This run uses the ASAP7 PDK with modified .lib files. The gates' delay, capacitance and power values were changed, so the results differ from those of the original ASAP7. The other PDK files (.lef, .gds, wire RC) are unchanged.

==> src/rtl/id_ex_reg.sv <==
// rtl/id_ex_reg.sv - ID/EX pipeline register with skid entry, writeback forwarding and stall counter
//
// Purpose:
//   Holds decoded instructions between the decode and ALU stages. A main
//   entry (M) drives the ALU stage directly. A skid entry (S) absorbs one
//   extra instruction so that in_ready is a pure register and has no
//   combinational path from out_ready.
//
// Ports:
//   clk, rst_n                     clock, asynchronous active-low reset
//   in_valid / in_ready            decode-side handshake
//   in_a, in_b, in_alu_op          decoded operands and ALU operation
//   in_rs1, in_rs2, in_rd          source / destination register indices
//   in_reg_write                   writeback enable
//   flush                          discard all held instructions
//   fwd_en, fwd_rd, fwd_data       writeback forwarding port
//   out_valid / out_ready          ALU-side handshake
//   out_a, out_b, out_alu_op       ALU operands and operation
//   out_rd, out_reg_write          writeback tag
//   stall_cnt                      saturating count of back-pressure cycles
module id_ex_reg #(
    parameter int DATA_LEN  = 32,
    parameter int RADDR_LEN = 5
) (
    input  logic                 clk,
    input  logic                 rst_n,
    input  logic                 in_valid,
    output logic                 in_ready,
    input  logic [DATA_LEN-1:0]  in_a,
    input  logic [DATA_LEN-1:0]  in_b,
    input  logic [3:0]           in_alu_op,
    input  logic [RADDR_LEN-1:0] in_rs1,
    input  logic [RADDR_LEN-1:0] in_rs2,
    input  logic [RADDR_LEN-1:0] in_rd,
    input  logic                 in_reg_write,
    input  logic                 flush,
    input  logic                 fwd_en,
    input  logic [RADDR_LEN-1:0] fwd_rd,
    input  logic [DATA_LEN-1:0]  fwd_data,
    output logic                 out_valid,
    input  logic                 out_ready,
    output logic [DATA_LEN-1:0]  out_a,
    output logic [DATA_LEN-1:0]  out_b,
    output logic [3:0]           out_alu_op,
    output logic [RADDR_LEN-1:0] out_rd,
    output logic                 out_reg_write,
    output logic [15:0]          stall_cnt
);

    typedef struct packed {
        logic [DATA_LEN-1:0]  a;
        logic [DATA_LEN-1:0]  b;
        logic [3:0]           alu_op;
        logic [RADDR_LEN-1:0] rs1;
        logic [RADDR_LEN-1:0] rs2;
        logic [RADDR_LEN-1:0] rd;
        logic                 reg_write;
    } entry_t;

    entry_t m_q, m_d;
    entry_t s_q, s_d;
    logic   m_valid_q, m_valid_d;
    logic   s_valid_q, s_valid_d;
    logic [15:0] stall_q, stall_d;

    entry_t in_entry;
    logic   accept;
    logic   issue;

    // Replace operands whose source index matches the writeback port.
    // Index 0 is the hard-wired zero register and never forwards.
    function automatic entry_t fwd_entry(
        input entry_t                 e,
        input logic                   en,
        input logic [RADDR_LEN-1:0]   rd,
        input logic [DATA_LEN-1:0]    data
    );
        entry_t r;
        r = e;
        if (en && (rd != '0)) begin
            if (rd == e.rs1) r.a = data;
            if (rd == e.rs2) r.b = data;
        end
        return r;
    endfunction

    assign in_entry = '{a: in_a, b: in_b, alu_op: in_alu_op, rs1: in_rs1,
                        rs2: in_rs2, rd: in_rd, reg_write: in_reg_write};

    // in_ready depends only on the skid register.
    assign in_ready = ~s_valid_q;
    assign accept   = in_valid & in_ready;
    assign issue    = m_valid_q & out_ready;

    always_comb begin
        m_d       = m_q;
        s_d       = s_q;
        m_valid_d = m_valid_q;
        s_valid_d = s_valid_q;

        // Entries that stay put keep tracking the writeback port.
        if (m_valid_q) m_d = fwd_entry(m_q, fwd_en, fwd_rd, fwd_data);
        if (s_valid_q) s_d = fwd_entry(s_q, fwd_en, fwd_rd, fwd_data);

        if (s_valid_q) begin
            // in_ready is low, so no accept can coincide with this.
            if (issue) begin
                m_d       = fwd_entry(s_q, fwd_en, fwd_rd, fwd_data);
                m_valid_d = 1'b1;
                s_valid_d = 1'b0;
            end
        end else if (accept) begin
            if (!m_valid_q || issue) begin
                m_d       = fwd_entry(in_entry, fwd_en, fwd_rd, fwd_data);
                m_valid_d = 1'b1;
            end else begin
                s_d       = fwd_entry(in_entry, fwd_en, fwd_rd, fwd_data);
                s_valid_d = 1'b1;
            end
        end else if (issue) begin
            // M drains; its data fields are left as they were.
            m_d       = m_q;
            m_valid_d = 1'b0;
        end

        // Flush wins over everything; the fields simply hold.
        if (flush) begin
            m_d       = m_q;
            s_d       = s_q;
            m_valid_d = 1'b0;
            s_valid_d = 1'b0;
        end

        stall_d = stall_q;
        if (m_valid_q && !out_ready && (stall_q != 16'hFFFF)) begin
            stall_d = stall_q + 16'd1;
        end
    end

    always_ff @(posedge clk or negedge rst_n) begin
        if (!rst_n) begin
            m_q       <= '0;
            s_q       <= '0;
            m_valid_q <= 1'b0;
            s_valid_q <= 1'b0;
            stall_q   <= '0;
        end else begin
            m_q       <= m_d;
            s_q       <= s_d;
            m_valid_q <= m_valid_d;
            s_valid_q <= s_valid_d;
            stall_q   <= stall_d;
        end
    end

    assign out_valid     = m_valid_q;
    assign out_a         = m_q.a;
    assign out_b         = m_q.b;
    assign out_alu_op    = m_q.alu_op;
    assign out_rd        = m_q.rd;
    assign out_reg_write = m_q.reg_write;
    assign stall_cnt     = stall_q;

endmodule
==> config.mk <==
export PLATFORM = asap7
export DESIGN_NAME = id_ex_reg
export DESIGN_NICKNAME = d
export VERILOG_FILES = /design/src/rtl/id_ex_reg.sv
export SDC_FILE = /design/constraint.sdc
export NUM_CORES = 1
export LEC_CHECK = 0
export BC_NLDM_LIB_FILES = /design/modified/asap7sc7p5t_AO_RVT_FF_nldm_211120.lib /design/modified/asap7sc7p5t_INVBUF_RVT_FF_nldm_220122.lib /design/modified/asap7sc7p5t_OA_RVT_FF_nldm_211120.lib /design/modified/asap7sc7p5t_SIMPLE_RVT_FF_nldm_211120.lib /design/modified/asap7sc7p5t_SEQ_RVT_FF_nldm_220123.lib
export BUFFER_PORTS_ARGS = -buffer_cell BUFx2_ASAP7_75t_R
export CAP_MARGIN = 20
export CORE_ASPECT_RATIO = 1.1
export CORE_MARGIN = 1
export CORE_UTILIZATION = 40
export CORNER = BC
export DETAILED_ROUTE_END_ITERATION = 8
export PLACE_DENSITY = 0.7
export RECOVER_POWER = 50
export SETUP_SLACK_MARGIN = 20.0
export SLEW_MARGIN = 20
export SYNTH_ARGS = -nofsm -noshare
export SYNTH_HDL_FRONTEND = slang
export SYNTH_SLANG_ARGS = --single-unit
==> constraint.sdc <==
# times in ps, capacitances in fF
create_clock -name clk -period 385 [get_ports clk]
set_input_delay 38.5 -clock clk [delete_from_list [all_inputs] [get_ports clk]]
set_output_delay 38.5 -clock clk [all_outputs]
set_load 1 [all_outputs]
==> asap7_excerpts/config.mk <==
# Excerpt of asap7/config.mk
# The design's config.mk overrides what is set with ?=.
export DONT_USE_CELLS          = *x1p*_ASAP7* *xp*_ASAP7*
export DONT_USE_CELLS          += SDF* ICG*
export IO_PLACER_H             ?= M4
export IO_PLACER_V             ?= M5
export MIN_ROUTING_LAYER       ?= M2
export MIN_CLK_ROUTING_LAYER   ?= M4
export MAX_ROUTING_LAYER       ?= M7
==> asap7_excerpts/tech.lef <==
# Excerpt of asap7/lef/asap7_tech_1x_201209.lef
LAYER M1
  TYPE ROUTING ;
  DIRECTION VERTICAL ;
  PITCH 0.036 ;
  WIDTH 0.018 ;
END M1
LAYER M2
  TYPE ROUTING ;
  DIRECTION HORIZONTAL ;
  WIDTH 0.018 ;
  PITCH 0.045 0.036 ;
END M2
LAYER M3
  TYPE ROUTING ;
  DIRECTION VERTICAL ;
  PITCH 0.036 ;
  WIDTH 0.018 ;
END M3
LAYER M4
  TYPE ROUTING ;
  DIRECTION HORIZONTAL ;
  PITCH 0.048 ;
  WIDTH 0.024 ;
END M4
LAYER M5
  TYPE ROUTING ;
  DIRECTION VERTICAL ;
  PITCH 0.048 ;
  WIDTH 0.024 ;
END M5
LAYER M6
  TYPE ROUTING ;
  DIRECTION HORIZONTAL ;
  PITCH 0.064 ;
  WIDTH 0.032 ;
END M6
LAYER M7
  TYPE ROUTING ;
  DIRECTION VERTICAL ;
  PITCH 0.064 ;
  WIDTH 0.032 ;
  TYPE ROUTING ;
  DIRECTION VERTICAL ;
END M7
# Excerpt of asap7/lef/asap7sc7p5t_28_R_1x_220121a.lef
SITE asap7sc7p5t
  CLASS CORE ;
  SIZE 0.054 BY 0.270 ;
END asap7sc7p5t
==> asap7_excerpts/setRC.tcl <==
# Excerpt of asap7/setRC.tcl
# Resistance in kohm and capacitance in fF, per um of wire. Final timing uses extracted values instead.
set_layer_rc -layer M2 -resistance 4.62311E-02 -capacitance 1.84542E-01
set_layer_rc -layer M3 -resistance 3.63251E-02 -capacitance 1.53955E-01
set_layer_rc -layer M4 -resistance 2.03083E-02 -capacitance 1.89434E-01
set_layer_rc -layer M5 -resistance 1.93005E-02 -capacitance 1.71593E-01
set_layer_rc -layer M6 -resistance 1.18619E-02 -capacitance 1.76146E-01
set_layer_rc -layer M7 -resistance 1.25311E-02 -capacitance 1.47030E-01
set_wire_rc -signal -resistance 3.23151E-02 -capacitance 1.73323E-01
set_wire_rc -clock -resistance 5.13971E-02 -capacitance 1.44549E-01
==> asap7_excerpts/modified/cells.lib <==
/* modified .lib (not the original values) */
/* An excerpt, not the whole library; the values are the modified ones that the flow read. Cells:
   for some kinds of gate, the type with the most total area after synthesis (run 1). Some cells of
   the worst setup path after synthesis (run 1) are included. Some of that path's arcs have their
   delay table, with only the index points near the path's slews and loads. Where several tables fit
   an arc's edges, the slowest sets its delay; tables that set no delay on this path are left out.
   The other tables are samples, cut to their first index points. All files have the units and
   conditions of the first. Other cells, attributes and tables are omitted. */
/* /design/modified/asap7sc7p5t_AO_RVT_FF_nldm_211120.lib (modified) */
library (asap7sc7p5t_AO_RVT_FF_nldm_211120) {
  delay_model : table_lookup;
  capacitive_load_unit (1,ff);
  leakage_power_unit : "1pW";
  time_unit : "1ps";
  voltage_unit : "1V";
  input_threshold_pct_fall : 50;
  input_threshold_pct_rise : 50;
  nom_voltage : 0.77;
  output_threshold_pct_fall : 50;
  output_threshold_pct_rise : 50;
  slew_lower_threshold_pct_fall : 10;
  slew_lower_threshold_pct_rise : 10;
  slew_upper_threshold_pct_fall : 90;
  slew_upper_threshold_pct_rise : 90;
  lu_table_template (delay_template_7x7_x1) {
    variable_1 : input_net_transition;
    variable_2 : total_output_net_capacitance;
  }
  power_lut_template (power_template_7x7_x1) {
    variable_1 : input_transition_time;
    variable_2 : total_output_net_capacitance;
  }
  cell (AO21x1_ASAP7_75t_R) {
    area : 0.08748;
    leakage_power () {
      value : 82.0151;
    }
    pin (Y) {
      direction : output;
      function : "(A1 * A2) + (B)";
      internal_power () {
        related_pin : "B";
        when : "(!A1 * !A2)";
        rise_power (power_template_7x7_x1) {
          index_1 ("5, 10");
          index_2 ("0.72, 1.44, 2.88");
          values ( \
            "0.134528, 0.140857, 0.146345", \
            "0.128069, 0.133276, 0.138957" \
          );
        }
      }
    }
    pin (A1) {
      direction : input;
      capacitance : 0.533207;
    }
    pin (A2) {
      direction : input;
      capacitance : 0.545389;
    }
    pin (B) {
      direction : input;
      capacitance : 0.545638;
    }
  }
  cell (AO221x2_ASAP7_75t_R) {
    area : 0.16038;
    pin (Y) {
      direction : output;
      function : "(A1 * A2) + (B1 * B2) + (C)";
      timing () {
        related_pin : "B1";
        timing_sense : positive_unate;
        timing_type : combinational;
        when : "(A1 * !A2 * B2 * !C)";
        cell_rise (delay_template_7x7_x1) {
          index_1 ("5, 10, 20");
          index_2 ("1.44, 2.88");
          values ( \
            "17.7593, 20.2679", \
            "18.9508, 21.5537", \
            "21.4201, 23.9167" \
          );
        }
      }
    }
    pin (A1) {
      direction : input;
      capacitance : 0.450592;
    }
    pin (A2) {
      direction : input;
      capacitance : 0.420909;
    }
    pin (B1) {
      direction : input;
      capacitance : 0.490741;
    }
    pin (B2) {
      direction : input;
      capacitance : 0.461933;
    }
    pin (C) {
      direction : input;
      capacitance : 0.459238;
    }
  }
}
/* /design/modified/asap7sc7p5t_INVBUF_RVT_FF_nldm_220122.lib (modified) */
library (asap7sc7p5t_INVBUF_RVT_FF_nldm_211120) {
  lu_table_template (delay_template_7x7_x1) {
    variable_1 : input_net_transition;
    variable_2 : total_output_net_capacitance;
  }
  power_lut_template (power_template_7x7_x1) {
    variable_1 : input_transition_time;
    variable_2 : total_output_net_capacitance;
  }
  cell (BUFx2_ASAP7_75t_R) {
    area : 0.0729;
    leakage_power () {
      value : 60.885;
    }
    pin (Y) {
      direction : output;
      function : "A";
      internal_power () {
        related_pin : "A";
        rise_power (power_template_7x7_x1) {
          index_1 ("5, 10, 20");
          index_2 ("1.44, 2.88, 5.76");
          values ( \
            "0.184752, 0.193183, 0.202132", \
            "0.179222, 0.186563, 0.195082", \
            "0.174526, 0.179655, 0.184219" \
          );
        }
      }
    }
    pin (A) {
      direction : input;
      capacitance : 0.432782;
    }
  }
  cell (BUFx6f_ASAP7_75t_R) {
    area : 0.1458;
    pin (Y) {
      direction : output;
      function : "A";
      timing () {
        related_pin : "A";
        timing_sense : positive_unate;
        timing_type : combinational;
        cell_rise (delay_template_7x7_x1) {
          index_1 ("5, 10");
          index_2 ("5.76, 11.52, 23.04");
          values ( \
            "11.5905, 14.2342, 19.0899", \
            "13.0008, 15.6216, 20.4753" \
          );
        }
      }
    }
    pin (A) {
      direction : input;
      capacitance : 0.99987;
    }
  }
  cell (INVx1_ASAP7_75t_R) {
    area : 0.04374;
    leakage_power () {
      value : 29.3546;
    }
    pin (Y) {
      direction : output;
      function : "!A";
      timing () {
        related_pin : "A";
        timing_sense : negative_unate;
        timing_type : combinational;
        cell_rise (delay_template_7x7_x1) {
          index_1 ("5, 10");
          index_2 ("0.72, 1.44, 2.88");
          values ( \
            "7.56765, 10.4451, 16.0797", \
            "9.72121, 12.8954, 18.5047" \
          );
        }
      }
    }
    pin (A) {
      direction : input;
      capacitance : 0.676879;
    }
  }
}
/* /design/modified/asap7sc7p5t_OA_RVT_FF_nldm_211120.lib (modified) */
library (asap7sc7p5t_OA_RVT_FF_nldm_211120) {
  lu_table_template (delay_template_7x7_x1) {
    variable_1 : input_net_transition;
    variable_2 : total_output_net_capacitance;
  }
  cell (OA221x2_ASAP7_75t_R) {
    area : 0.23328;
    leakage_power () {
      value : 178.661;
    }
    pin (Y) {
      direction : output;
      function : "(A1 * B1 * C) + (A1 * B2 * C) + (A2 * B1 * C) + (A2 * B2 * C)";
      timing () {
        related_pin : "A1";
        timing_sense : positive_unate;
        timing_type : combinational;
        cell_rise (delay_template_7x7_x1) {
          index_1 ("5, 10");
          index_2 ("1.44, 2.88");
          values ( \
            "13.9752, 16.1854", \
            "14.6837, 16.8925" \
          );
        }
      }
    }
    pin (A1) {
      direction : input;
      capacitance : 0.70211;
    }
    pin (A2) {
      direction : input;
      capacitance : 0.748257;
    }
    pin (B1) {
      direction : input;
      capacitance : 0.688189;
    }
    pin (B2) {
      direction : input;
      capacitance : 0.736555;
    }
    pin (C) {
      direction : input;
      capacitance : 0.719487;
    }
  }
}
/* /design/modified/asap7sc7p5t_SIMPLE_RVT_FF_nldm_211120.lib (modified) */
library (asap7sc7p5t_SIMPLE_RVT_FF_nldm_250407) {
  lu_table_template (delay_template_7x7) {
    variable_1 : input_net_transition;
    variable_2 : total_output_net_capacitance;
  }
  cell (AND3x1_ASAP7_75t_R) {
    area : 0.08748;
    cell_leakage_power : 59.3237;
    leakage_power () {
      value : 59.3237;
    }
    pin (Y) {
      direction : output;
      function : "(A * B * C)";
      timing () {
        related_pin : "A";
        timing_sense : positive_unate;
        timing_type : combinational;
        cell_rise (delay_template_7x7) {
          index_1 ("20, 40, 80");
          index_2 ("0.72, 1.44");
          values ( \
            "30.1668, 34.1266", \
            "35.3549, 39.3543", \
            "42.7033, 46.744" \
          );
        }
      }
    }
    pin (A) {
      direction : input;
      capacitance : 0.699055;
    }
    pin (B) {
      direction : input;
      capacitance : 0.655318;
    }
    pin (C) {
      direction : input;
      capacitance : 0.690596;
    }
  }
  cell (AND5x2_ASAP7_75t_R) {
    area : 0.2916;
    pin (Y) {
      direction : output;
      function : "(A * B * C * D * E)";
      timing () {
        related_pin : "E";
        timing_sense : positive_unate;
        timing_type : combinational;
        cell_rise (delay_template_7x7) {
          index_1 ("10, 20");
          index_2 ("5.76, 11.52");
          values ( \
            "55.8108, 69.6279", \
            "57.6842, 71.5008" \
          );
        }
      }
    }
    pin (A) {
      direction : input;
      capacitance : 1.16269;
    }
    pin (B) {
      direction : input;
      capacitance : 1.1113;
    }
    pin (C) {
      direction : input;
      capacitance : 1.14532;
    }
    pin (D) {
      direction : input;
      capacitance : 1.10969;
    }
    pin (E) {
      direction : input;
      capacitance : 1.09715;
    }
  }
  cell (NAND2x1_ASAP7_75t_R) {
    area : 0.08748;
    cell_leakage_power : 98.5808;
    leakage_power () {
      value : 98.5808;
    }
    pin (Y) {
      direction : output;
      function : "(!A) + (!B)";
      timing () {
        related_pin : "A";
        timing_sense : negative_unate;
        timing_type : combinational;
        cell_rise (delay_template_7x7) {
          index_1 ("5, 10");
          index_2 ("0.72, 1.44, 2.88");
          values ( \
            "10.3141, 12.9771, 18.1536", \
            "12.494, 15.1729, 20.3846" \
          );
        }
      }
    }
    pin (A) {
      direction : input;
      capacitance : 0.863184;
    }
    pin (B) {
      direction : input;
      capacitance : 0.86444;
    }
  }
  cell (NOR2x1_ASAP7_75t_R) {
    area : 0.08748;
    cell_leakage_power : 36.6983;
    leakage_power () {
      value : 36.6983;
    }
    pin (Y) {
      direction : output;
      function : "(!A * !B)";
      timing () {
        related_pin : "A";
        timing_sense : negative_unate;
        timing_type : combinational;
        cell_rise (delay_template_7x7) {
          index_1 ("5, 10, 20");
          index_2 ("0.72, 1.44, 2.88");
          values ( \
            "11.0517, 14.1287, 20.1469", \
            "13.0369, 16.2121, 22.2603", \
            "15.5943, 19.3801, 26.1007" \
          );
        }
      }
    }
    pin (A) {
      direction : input;
      capacitance : 0.81708;
    }
    pin (B) {
      direction : input;
      capacitance : 0.828143;
    }
  }
  cell (OR3x1_ASAP7_75t_R) {
    area : 0.08748;
    cell_leakage_power : 62.6138;
    leakage_power () {
      value : 62.6138;
    }
    pin (Y) {
      direction : output;
      function : "(A) + (B) + (C)";
      timing () {
        related_pin : "A";
        timing_sense : positive_unate;
        timing_type : combinational;
        cell_rise (delay_template_7x7) {
          index_1 ("5, 10");
          index_2 ("0.72, 1.44, 2.88");
          values ( \
            "12.4819, 15.0826, 19.9572", \
            "14.2403, 16.8443, 21.7282" \
          );
        }
      }
    }
    pin (A) {
      direction : input;
      capacitance : 0.47066;
    }
    pin (B) {
      direction : input;
      capacitance : 0.441495;
    }
    pin (C) {
      direction : input;
      capacitance : 0.465313;
    }
  }
  cell (TIEHIx1_ASAP7_75t_R) {
    area : 0.04374;
    cell_leakage_power : 0.648635;
    leakage_power () {
      value : 0.648635;
    }
    pin (H) {
      direction : output;
      function : "1";
    }
  }
  cell (XNOR2x2_ASAP7_75t_R) {
    area : 0.16038;
    cell_leakage_power : 135.841;
    leakage_power () {
      value : 135.841;
    }
    pin (Y) {
      direction : output;
      function : "(A * B) + (!A * !B)";
    }
    pin (A) {
      direction : input;
      capacitance : 0.800858;
    }
    pin (B) {
      direction : input;
      capacitance : 0.750612;
    }
  }
  cell (XOR2x1_ASAP7_75t_R) {
    area : 0.17496;
    pin (Y) {
      direction : output;
      function : "(A * !B) + (!A * B)";
      timing () {
        related_pin : "B";
        timing_sense : positive_unate;
        timing_type : combinational;
        when : "!A";
        cell_rise (delay_template_7x7) {
          index_1 ("5, 10");
          index_2 ("0.72, 1.44");
          values ( \
            "19.492, 22.244", \
            "21.2835, 24.0587" \
          );
        }
      }
    }
    pin (A) {
      direction : input;
      capacitance : 1.25833;
    }
    pin (B) {
      direction : input;
      capacitance : 1.25572;
    }
  }
}
/* /design/modified/asap7sc7p5t_SEQ_RVT_FF_nldm_220123.lib (modified) */
library (asap7sc7p5t_SEQ_RVT_FF_nldm_220123) {
  lu_table_template (delay_template_7x7) {
    variable_1 : input_net_transition;
    variable_2 : total_output_net_capacitance;
  }
  power_lut_template (passive_power_template_7x1) {
    variable_1 : input_transition_time;
  }
  cell (DFFASRHQNx1_ASAP7_75t_R) {
    area : 0.37908;
    leakage_power () {
      value : 158.257;
    }
    pin (QN) {
      direction : output;
      function : "IQN";
      timing () {
        related_pin : "CLK";
        timing_sense : non_unate;
        timing_type : rising_edge;
        cell_rise (delay_template_7x7) {
          index_1 ("5, 10");
          index_2 ("0.72, 1.44, 2.88");
          values ( \
            "35.4661, 38.8568, 44.4532", \
            "36.9206, 40.321, 45.9201" \
          );
        }
      }
    }
    pin (CLK) {
      direction : input;
      capacitance : 0.437742;
      internal_power () {
        when : "(!D * !RESETN * !SETN * !QN)";
        rise_power (passive_power_template_7x1) {
          index_1 ("5, 10");
          values ( \
            "0.39471, 0.388999" \
          );
        }
      }
    }
    pin (D) {
      direction : input;
      capacitance : 0.542383;
    }
    pin (RESETN) {
      direction : input;
      capacitance : 0.698531;
    }
    pin (SETN) {
      direction : input;
      capacitance : 1.01308;
    }
    ff (IQN,IQNN) {
      clear : "!SETN";
      clocked_on : "CLK";
      next_state : "!D";
      preset : "!RESETN";
    }
  }
}
Results with the modified .lib:
# The excerpt's cells in the synthesized netlist (run 1)
[synth_cells_by_type]
columns = ["cell_type", "n", "area_um2"]
rows = [
  ["DFFASRHQNx1", 186, 70.509],
  ["AO21x1", 207, 18.108],
  ["BUFx2", 194, 14.143],
  ["AND3x1", 136, 11.897],
  ["INVx1", 193, 8.442],
  ["NOR2x1", 77, 6.736],
  ["OA221x2", 13, 3.033],
  ["XNOR2x2", 17, 2.726],
  ["OR3x1", 31, 2.712],
  ["AND5x2", 7, 2.041],
  ["NAND2x1", 21, 1.837],
  ["XOR2x1", 7, 1.225],
  ["AO221x2", 6, 0.962],
  ["BUFx6f", 6, 0.875],
  ["TIEHIx1", 1, 0.044],
  ["other types (26)", 332, 42.588],
  ["total", 1434, 187.878],
]

# Worst setup path after synthesis (run 1), arc by arc
# OpenSTA, ideal clock, no wires.
[synth_launch]
path_type = "input port to flip-flop"
input_arrival_ps = 38.5
[synth_path_arcs]
columns = ["cell_type", "arc", "edges", "input_slew_ps", "load_fF", "cell_delay_ps", "out_arrival_ps"]
rows = [
  ["BUFx6f", "A -> Y", "rise -> rise", 0.0, 6.63, 10.6, 49.1],
  ["XOR2x1", "B -> Y", "rise -> rise", 9.0, 1.11, 22.4, 71.5],
  ["AND5x2", "D -> Y", "rise -> rise", 21.1, 2.46, 50.5, 122.0],
  ["AND3x1", "A -> Y", "rise -> rise", 23.2, 1.10, 33.1, 155.1],
  ["AND5x2", "E -> Y", "rise -> rise", 17.6, 2.51, 49.5, 204.5],
  ["AO221x1", "A2 -> Y", "rise -> rise", 23.3, 0.49, 19.0, 223.5],
  ["AO221x2", "B1 -> Y", "rise -> rise", 7.3, 0.54, 16.7, 240.3],
]
[synth_path_end]
arrival_time_ps = 240.3
required_ps = 370.9
path_slack_ps = 130.6

Results with the modified .lib:
==> results of run 1 <==
==> synth_stat cells, drive strengths merged (7+ instances only) <==
library cell,instances,area (um^2)
AO22,34,4.61
OA221,13,3.03
INV,194,8.50
BUF,224,17.3
AOI21,16,1.87
OR4,9,0.919
NAND2,22,1.98
AO32,22,2.57
AO222,32,5.60
AND5,7,2.04
OA22,9,1.31
AO21,207,18.1
AND2,35,3.24
OA211,9,1.05
AND3,136,11.9
XNOR2,20,3.25
OA21,22,2.25
DFFASRHQN,186,70.5
XOR2,13,2.19
OR3,31,2.71
NOR2,77,6.74
AO221,64,9.42
AOI22,12,1.75
OAI21,12,1.40
OAI22,14,2.04
==> state kept, by name, summed over array words and instances (netlist names) <==
register       count
m_q               10
out_a             32
out_alu_op         4
out_b             32
out_rd             5
out_reg_write      1
out_valid          1
s_q               84
s_valid_q          1
stall_cnt         16
==> cell type report <==
class / instances / area (um^2)
clock buffers: 22 / 6.52
clock inverters: 9 / 0.671
fillers: 2373 / 252
inverters: 194 / 8.51
multi-input cells: 829 / 91.8
flip-flops and latches: 186 / 70.5
well taps: 166 / 4.84
tie cells: 186 / 8.14
repair buffers: 253 / 19.3
==> critical path: cells and delay by family (launching register included) <==
kind | cells | cell delay, ps
compound gates | 3 | 92
simple gates | 2 | 83
flops | 1 | 59
buf+inv | 1 | 31
==> power by group through the flow <==
stage                     Combinational [mW]  Clock (mW)  Sequential (mW)
after global placement                 0.944           0             1.25
after CTS                              0.962       0.693             1.24
after floorplan                        0.824           0             1.23
after global routing                    1.01       0.713             1.25
final                                  0.965       0.687             1.24
after detailed placement               0.957           0             1.25
==> worst max-delay path by stage <==
stage | startpoint | endpoint | slack [ps]
3_5_place_dp | fwd_rd[4] | out_a[8] | 29
6_report | s_valid_q | out_b[5] | 43
2_1_floorplan | fwd_rd[2] | out_b[10] | 131
3_3_place_gp | s_valid_q | out_a[23] | 18
4_1_cts | s_valid_q | out_alu_op[0] | 34
5_1_grt | s_valid_q | out_alu_op[0] | 38
==> kinds of logic (layout without fill, tap and decap cells) <==
kind of cell              Yosys count  count (layout)  share of synthesized area (%)
AOI/OAI and AO/OA                 470             470                           29.6
xor gates and xnor gates           33              33                           2.89
DFF                               186             186                           37.5
and+or+nand+nor                   326             326                           16.2
other                               1             186                         0.0233
buffers and inverters             418             478                           13.7
==> layer usage <==
layer	track usage [%]	vias to the layer above
M7	0	-
M6	0	0
M4	3.59	228
M2	26.1	8365
M5	4.67	2
M3	22.2	1441
M1	-	5223
==> what timing repair did <==
item / in CTS / in global routing
setup endpoints to repair: 0 / 29
endpoints found under the hold margin: 0 / 26
setup buffers: 0 / 0
hold buffers: 0 / 1
resized for setup: 0 / 1
==> through the flow <==
stage	hold WS (ps)	std cells	area [um^2]	utilization [%]
2_1_floorplan	22.3	1619	196	-
3_3_place_gp	34.8	1811	203	43.9
3_5_place_dp	35.3	1812	203	43.9
4_1_cts	1.47	1843	210	45.5
5_1_grt	6.64	1845	210	45.5
6_report	8.88	1845	210	45.5
==> results.ini, run 1 <==
[critical_path]
slowest_stage=DFFASRHQNx1
reg2regPathDepth=6
critical_path_required_ps=429
reg2reg_to=out_b[5]
max_stage_delay_ps=59
crit_arrival_ps=386
crit_chain=NAND2x1 -> NOR2x2 -> BUFx3 -> AO32x1 -> AO222x2 -> AO21x1
critPathKind=reg -> reg
end_kind=register
crit_path_max_fanout=56
r2r-start=s_valid_q
rrSetupSlack_ps=43
start_kind=register

[placement]
io_buffers=218
hpwlAfterDp_um=3710
gp_congestion=0.573
dpl_worst_slack_ps=28.9

[logic_synthesis]
async_reset_ff_share_pct=100
yosysWarnings=1
synth_seq_cells=186
synth.distinct_cells=41
synth_ff_type=DFFASRHQNx1
syn_area_um2=188
ys_seq_area_share_pct=37.5
avgSynthCellArea_um2=0.131
synth_cells=1434

[cts]
clk_latency_ps=51
clock-sinks=186
cts_tree=built
cts-root-buf=BUFx8
h-tree-depth=4
cts_made_buffers=17
clock_path_buffers=2
clkTransAtPathRegs_ps=11

[drt]
first_pass_iters=6
routedWlPerCell_um=2.95
drc_errors=0
antenna_left=0
m4_wirelength_um=694
wl_m2_um=1860
routed-via-count=15259
vias_per_cell=8.27
drt_wl_total_um=5430
drt_iter0_markers=489
wl_m3_um=2580

[timing]
rsz0062_at_grt=no
setup_slack_ps=42.7
slew_violations=0
finalClockSkew_ps=4.58
fin_crit_ps=342
hold_violations=0
fmax_mhz=2920
finalSetupTns_ps=0
fin_crit_sh_pct=88.9
tightestPinTransition_ps=238
relSlewSlack_pct=25.6
finalSetupViolCount=0

[global_route]
grt_overflow=0
grt_max_degree=77
grt_pass1_wl_um=7930
track_usage_pct=11.5
grt_pass1_vias=13495

[power]
cellLeakagePower_nw=88.5
ir_worst_vdd_uv=5260
switchingPower_uw=848
sequentialPowerShare_pct=43.0
pwr_density_cell_nw_per_um2=13800
total_power_mw=2.90
power_frac_clock_pct=23.7
p_int_mw=2.05
swShare_pct=29.3
comb_power_share_pct=33.3

[floorplan]
die_x_um=22.7
ios=219
fp.dieH_um=24.7
core_um2=462
initial_core_util_pct=40.6
rows=83
dieArea_um2=560

[status]
status=completed

[finish]
area_delta_synth_final_pct=11.9
most-common-layout-cells=223 x BUFx2, 207 x AO21x1, 192 x INVx1, 186 x DFFASRHQNx1, 186 x TIEHIx1
layout-drive-gt1-share_pct=27.6
fin_nets=1794
antenna_cells=0
final_common_cell=BUFx2

[flow_run]
maxCapViolations=0

[worst_hold_path]
worstHoldPathType=in -> async

Note: power is estimated with default switching activity, not from simulation.
==> run 2, diff against run 1 <==
Settings changed: CORE_ASPECT_RATIO 1.1 to 1.4.
Results with the modified .lib:
==> results.ini, run 2 (synthesis gave the netlist of run 1 again) <==
[cts]
clock-sinks=186  ; unchanged
ctsResizeCount=0  ; unchanged
post-cts-setup-buffers=0  ; unchanged
cts_tree=built  ; unchanged
clkTransAtPathRegs_ps=12  ; was 11 ps
clk_latency_ps=50  ; was 51 ps
h-tree-depth=4  ; unchanged
cts-root-buf=BUFx8  ; unchanged
clock_path_buffers=2  ; unchanged
cts_made_buffers=17  ; unchanged

[critical_path]
path_buf_inv=2  ; was 1
crit_chain=INVx1 -> OR4x1 -> BUFx3 -> AND2x2 -> AND2x2 -> OA21x2  ; was NAND2x1 -> NOR2x2 -> BUFx3 -> AO32x1 -> AO222x2 -> AO21x1
end_kind=register  ; unchanged
rrSetupSlack_ps=51  ; was 43 ps
crit_arrival_ps=377  ; was 386 ps
start_kind=register  ; unchanged
reg2regPathDepth=6  ; unchanged
max_stage_delay_ps=72  ; was 59 ps
cpMostUsedCell=AND2x2
slowest_stage=AND2x2  ; was DFFASRHQNx1
critical_path_required_ps=427  ; was 429 ps
critPathKind=reg -> reg  ; unchanged
r2r-start=s_valid_q  ; unchanged
reg2reg_to=m_q[12]  ; was out_b[5]
critical_path.top_delay_family=simple AND/OR/NAND/NOR gates  ; was compound AO/OA/AOI/OAI gates
crit_path_max_fanout=21  ; was 56

[worst_hold_path]
worstHoldPathType=in -> reg  ; was in -> async
min_from=in_alu_op[0]
hold_path_depth=3
holdPathEnd=out_alu_op[0]

[finish]
largest_reg_flops=84  ; unchanged
layout-drive-gt1-share_pct=27.4  ; was 27.6%
fin_nets=1791  ; was 1,794
antenna_cells=0  ; unchanged
area_delta_synth_final_pct=12.4  ; was 11.9%
final_common_cell=BUFx2  ; unchanged
most-common-layout-cells=222 x BUFx2, 207 x AO21x1, 192 x INVx1, 186 x DFFASRHQNx1, 186 x TIEHIx1  ; was 223 x BUFx2, 207 x AO21x1, 192 x INVx1, 186 x DFFASRHQNx1, 186 x TIEHIx1
fin_cells=1864  ; was 1,845
stdcell_area_um2=211  ; was 210 um^2
largest-register=s_q  ; unchanged

[status]
status=completed  ; unchanged

[drt]
first_pass_iters=6  ; unchanged
drt_iter0_markers=543  ; was 489
drt_wl_total_um=5380  ; was 5430 um
routed-via-count=15251  ; about the same
antenna_left=0  ; unchanged
routedWlPerCell_um=2.89  ; was 2.95 um
vias_per_cell=8.18  ; was 8.27
drc_errors=0  ; unchanged

[floorplan]
core_um2=463  ; was 462 um^2
initial_core_util_pct=40.6  ; about the same
dieArea_um2=562  ; was 560 um^2
fp.dieH_um=27.6  ; was 24.7 um
ios=219  ; unchanged
die_x_um=20.3  ; was 22.7 um
rows=94  ; was 83

[power]
ir_worst_vdd_uv=4530  ; was 5260 uV
comb_power_share_pct=32.9  ; was 33.3%
total_power_mw=2.92  ; was 2.90 mW
switchingPower_uw=843  ; was 848 uW
sequentialPowerShare_pct=42.6  ; was 43.0%
power_frac_clock_pct=24.5  ; was 23.7%
pwr_density_cell_nw_per_um2=13800  ; about the same
p_int_mw=2.08  ; was 2.05 mW
swShare_pct=28.8  ; was 29.3%
cellLeakagePower_nw=88.6  ; was 88.5 nW

[placement]
hpwlAfterDp_um=3720  ; was 3710 um
io_buffers=218  ; unchanged
placed_area_um2=204  ; was 203 um^2
gp_congestion=0.574  ; was 0.573
dp.cells=1832  ; was 1,812

[timing]
slew_violations=0  ; unchanged
relSlewSlack_pct=41.3  ; was 25.6%
tightestPinTransition_ps=188  ; was 238 ps
finalSetupViolCount=0  ; unchanged
fmax_mhz=2990  ; was 2920 MHz
fin_crit_ps=334  ; was 342 ps
finalSetupTns_ps=0  ; unchanged
hold_violations=0  ; unchanged
fin_crit_sh_pct=86.8  ; was 88.9%
rsz0062_at_grt=no  ; unchanged
finalClockSkew_ps=5.44  ; was 4.58 ps
hold_slack_ps=10.1  ; was 8.88 ps

[global_route]
grt_pass1_vias=13324  ; was 13.5k
track_usage_pct=11.4  ; was 11.5%
grt_max_degree=77  ; unchanged
grt_pass1_wl_um=7900  ; was 7930 um
grt_overflow=0  ; unchanged

[flow_run]
maxCapViolations=0  ; unchanged

run 2: changes by cell type in the layout (fill, tap and decap cells not counted), sizes merged:
cell / previous run / this run
INV: 203 / 200
run 2: area by class of cell:
| class | count | area [um^2] |
|---|---|---|
| clock buffer | 25 | 7.17 |
| multi-input combinational | 829 | 91.8 |
| clock inverter | 6 | 0.481 |
| tie | 186 | 8.14 |
| timing repair buffer | 250 | 19.1 |
| sequential | 186 | 70.5 |
| inverter | 194 | 8.51 |
| fill | 2393 | 252 |
| tap | 188 | 5.48 |
run 2: worst max-delay path by stage:
stage	start	slack, ps	endpoint	depth (start not counted)
floorplan	fwd_rd[2]	131	out_b[10]	7
global placement	fwd_rd[0]	48	out_a[14]	7
detailed placement	fwd_rd[0]	43	out_b[7]	9
CTS	s_valid_q	54	out_b[4]	6
global route	s_valid_q	40	m_q[7]	6
finish	s_valid_q	51	m_q[12]	6
run 2: power by group through the flow:
stage	clock network [mW]	registers, mW	logic, mW
final	0.717	1.24	0.961
after CTS	0.721	1.24	0.958
after floorplan	0	1.23	0.824
after detailed placement	0	1.25	0.954
after global routing	0.744	1.26	1.00
after global placement	0	1.25	0.942
run 2: tightest hold or removal path: stages:
cell and delay, ps:
BUFx2 10, AO221x1 14, OA21x2 9
run 2: layer usage:
metal	routed length, um	track usage, %	vias up
M2	1840	26.0	8477
M7	0	0	-
M1	-	-	5213
M5	207	3.21	4
M3	2600	23.0	1390
M6	0	0	0
M4	724	3.39	167
run 2: per-stage QoR:
stage / setup slack, ps / util (%)
4_1_cts: 54.1 / 45.6
3_5_place_dp: 43.2 / 43.9
5_1_grt: 40.3 / 45.6
6_report: 50.9 / 45.6
2_1_floorplan: 131 / -
3_3_place_gp: 48.1 / 43.9
run 2: timing repair:
item | 4_1_cts | 5_1_grt
hold buffers | 1 | 0
hold endpoints to repair | 9 | 0
endpoints found under the setup margin | 0 | 0
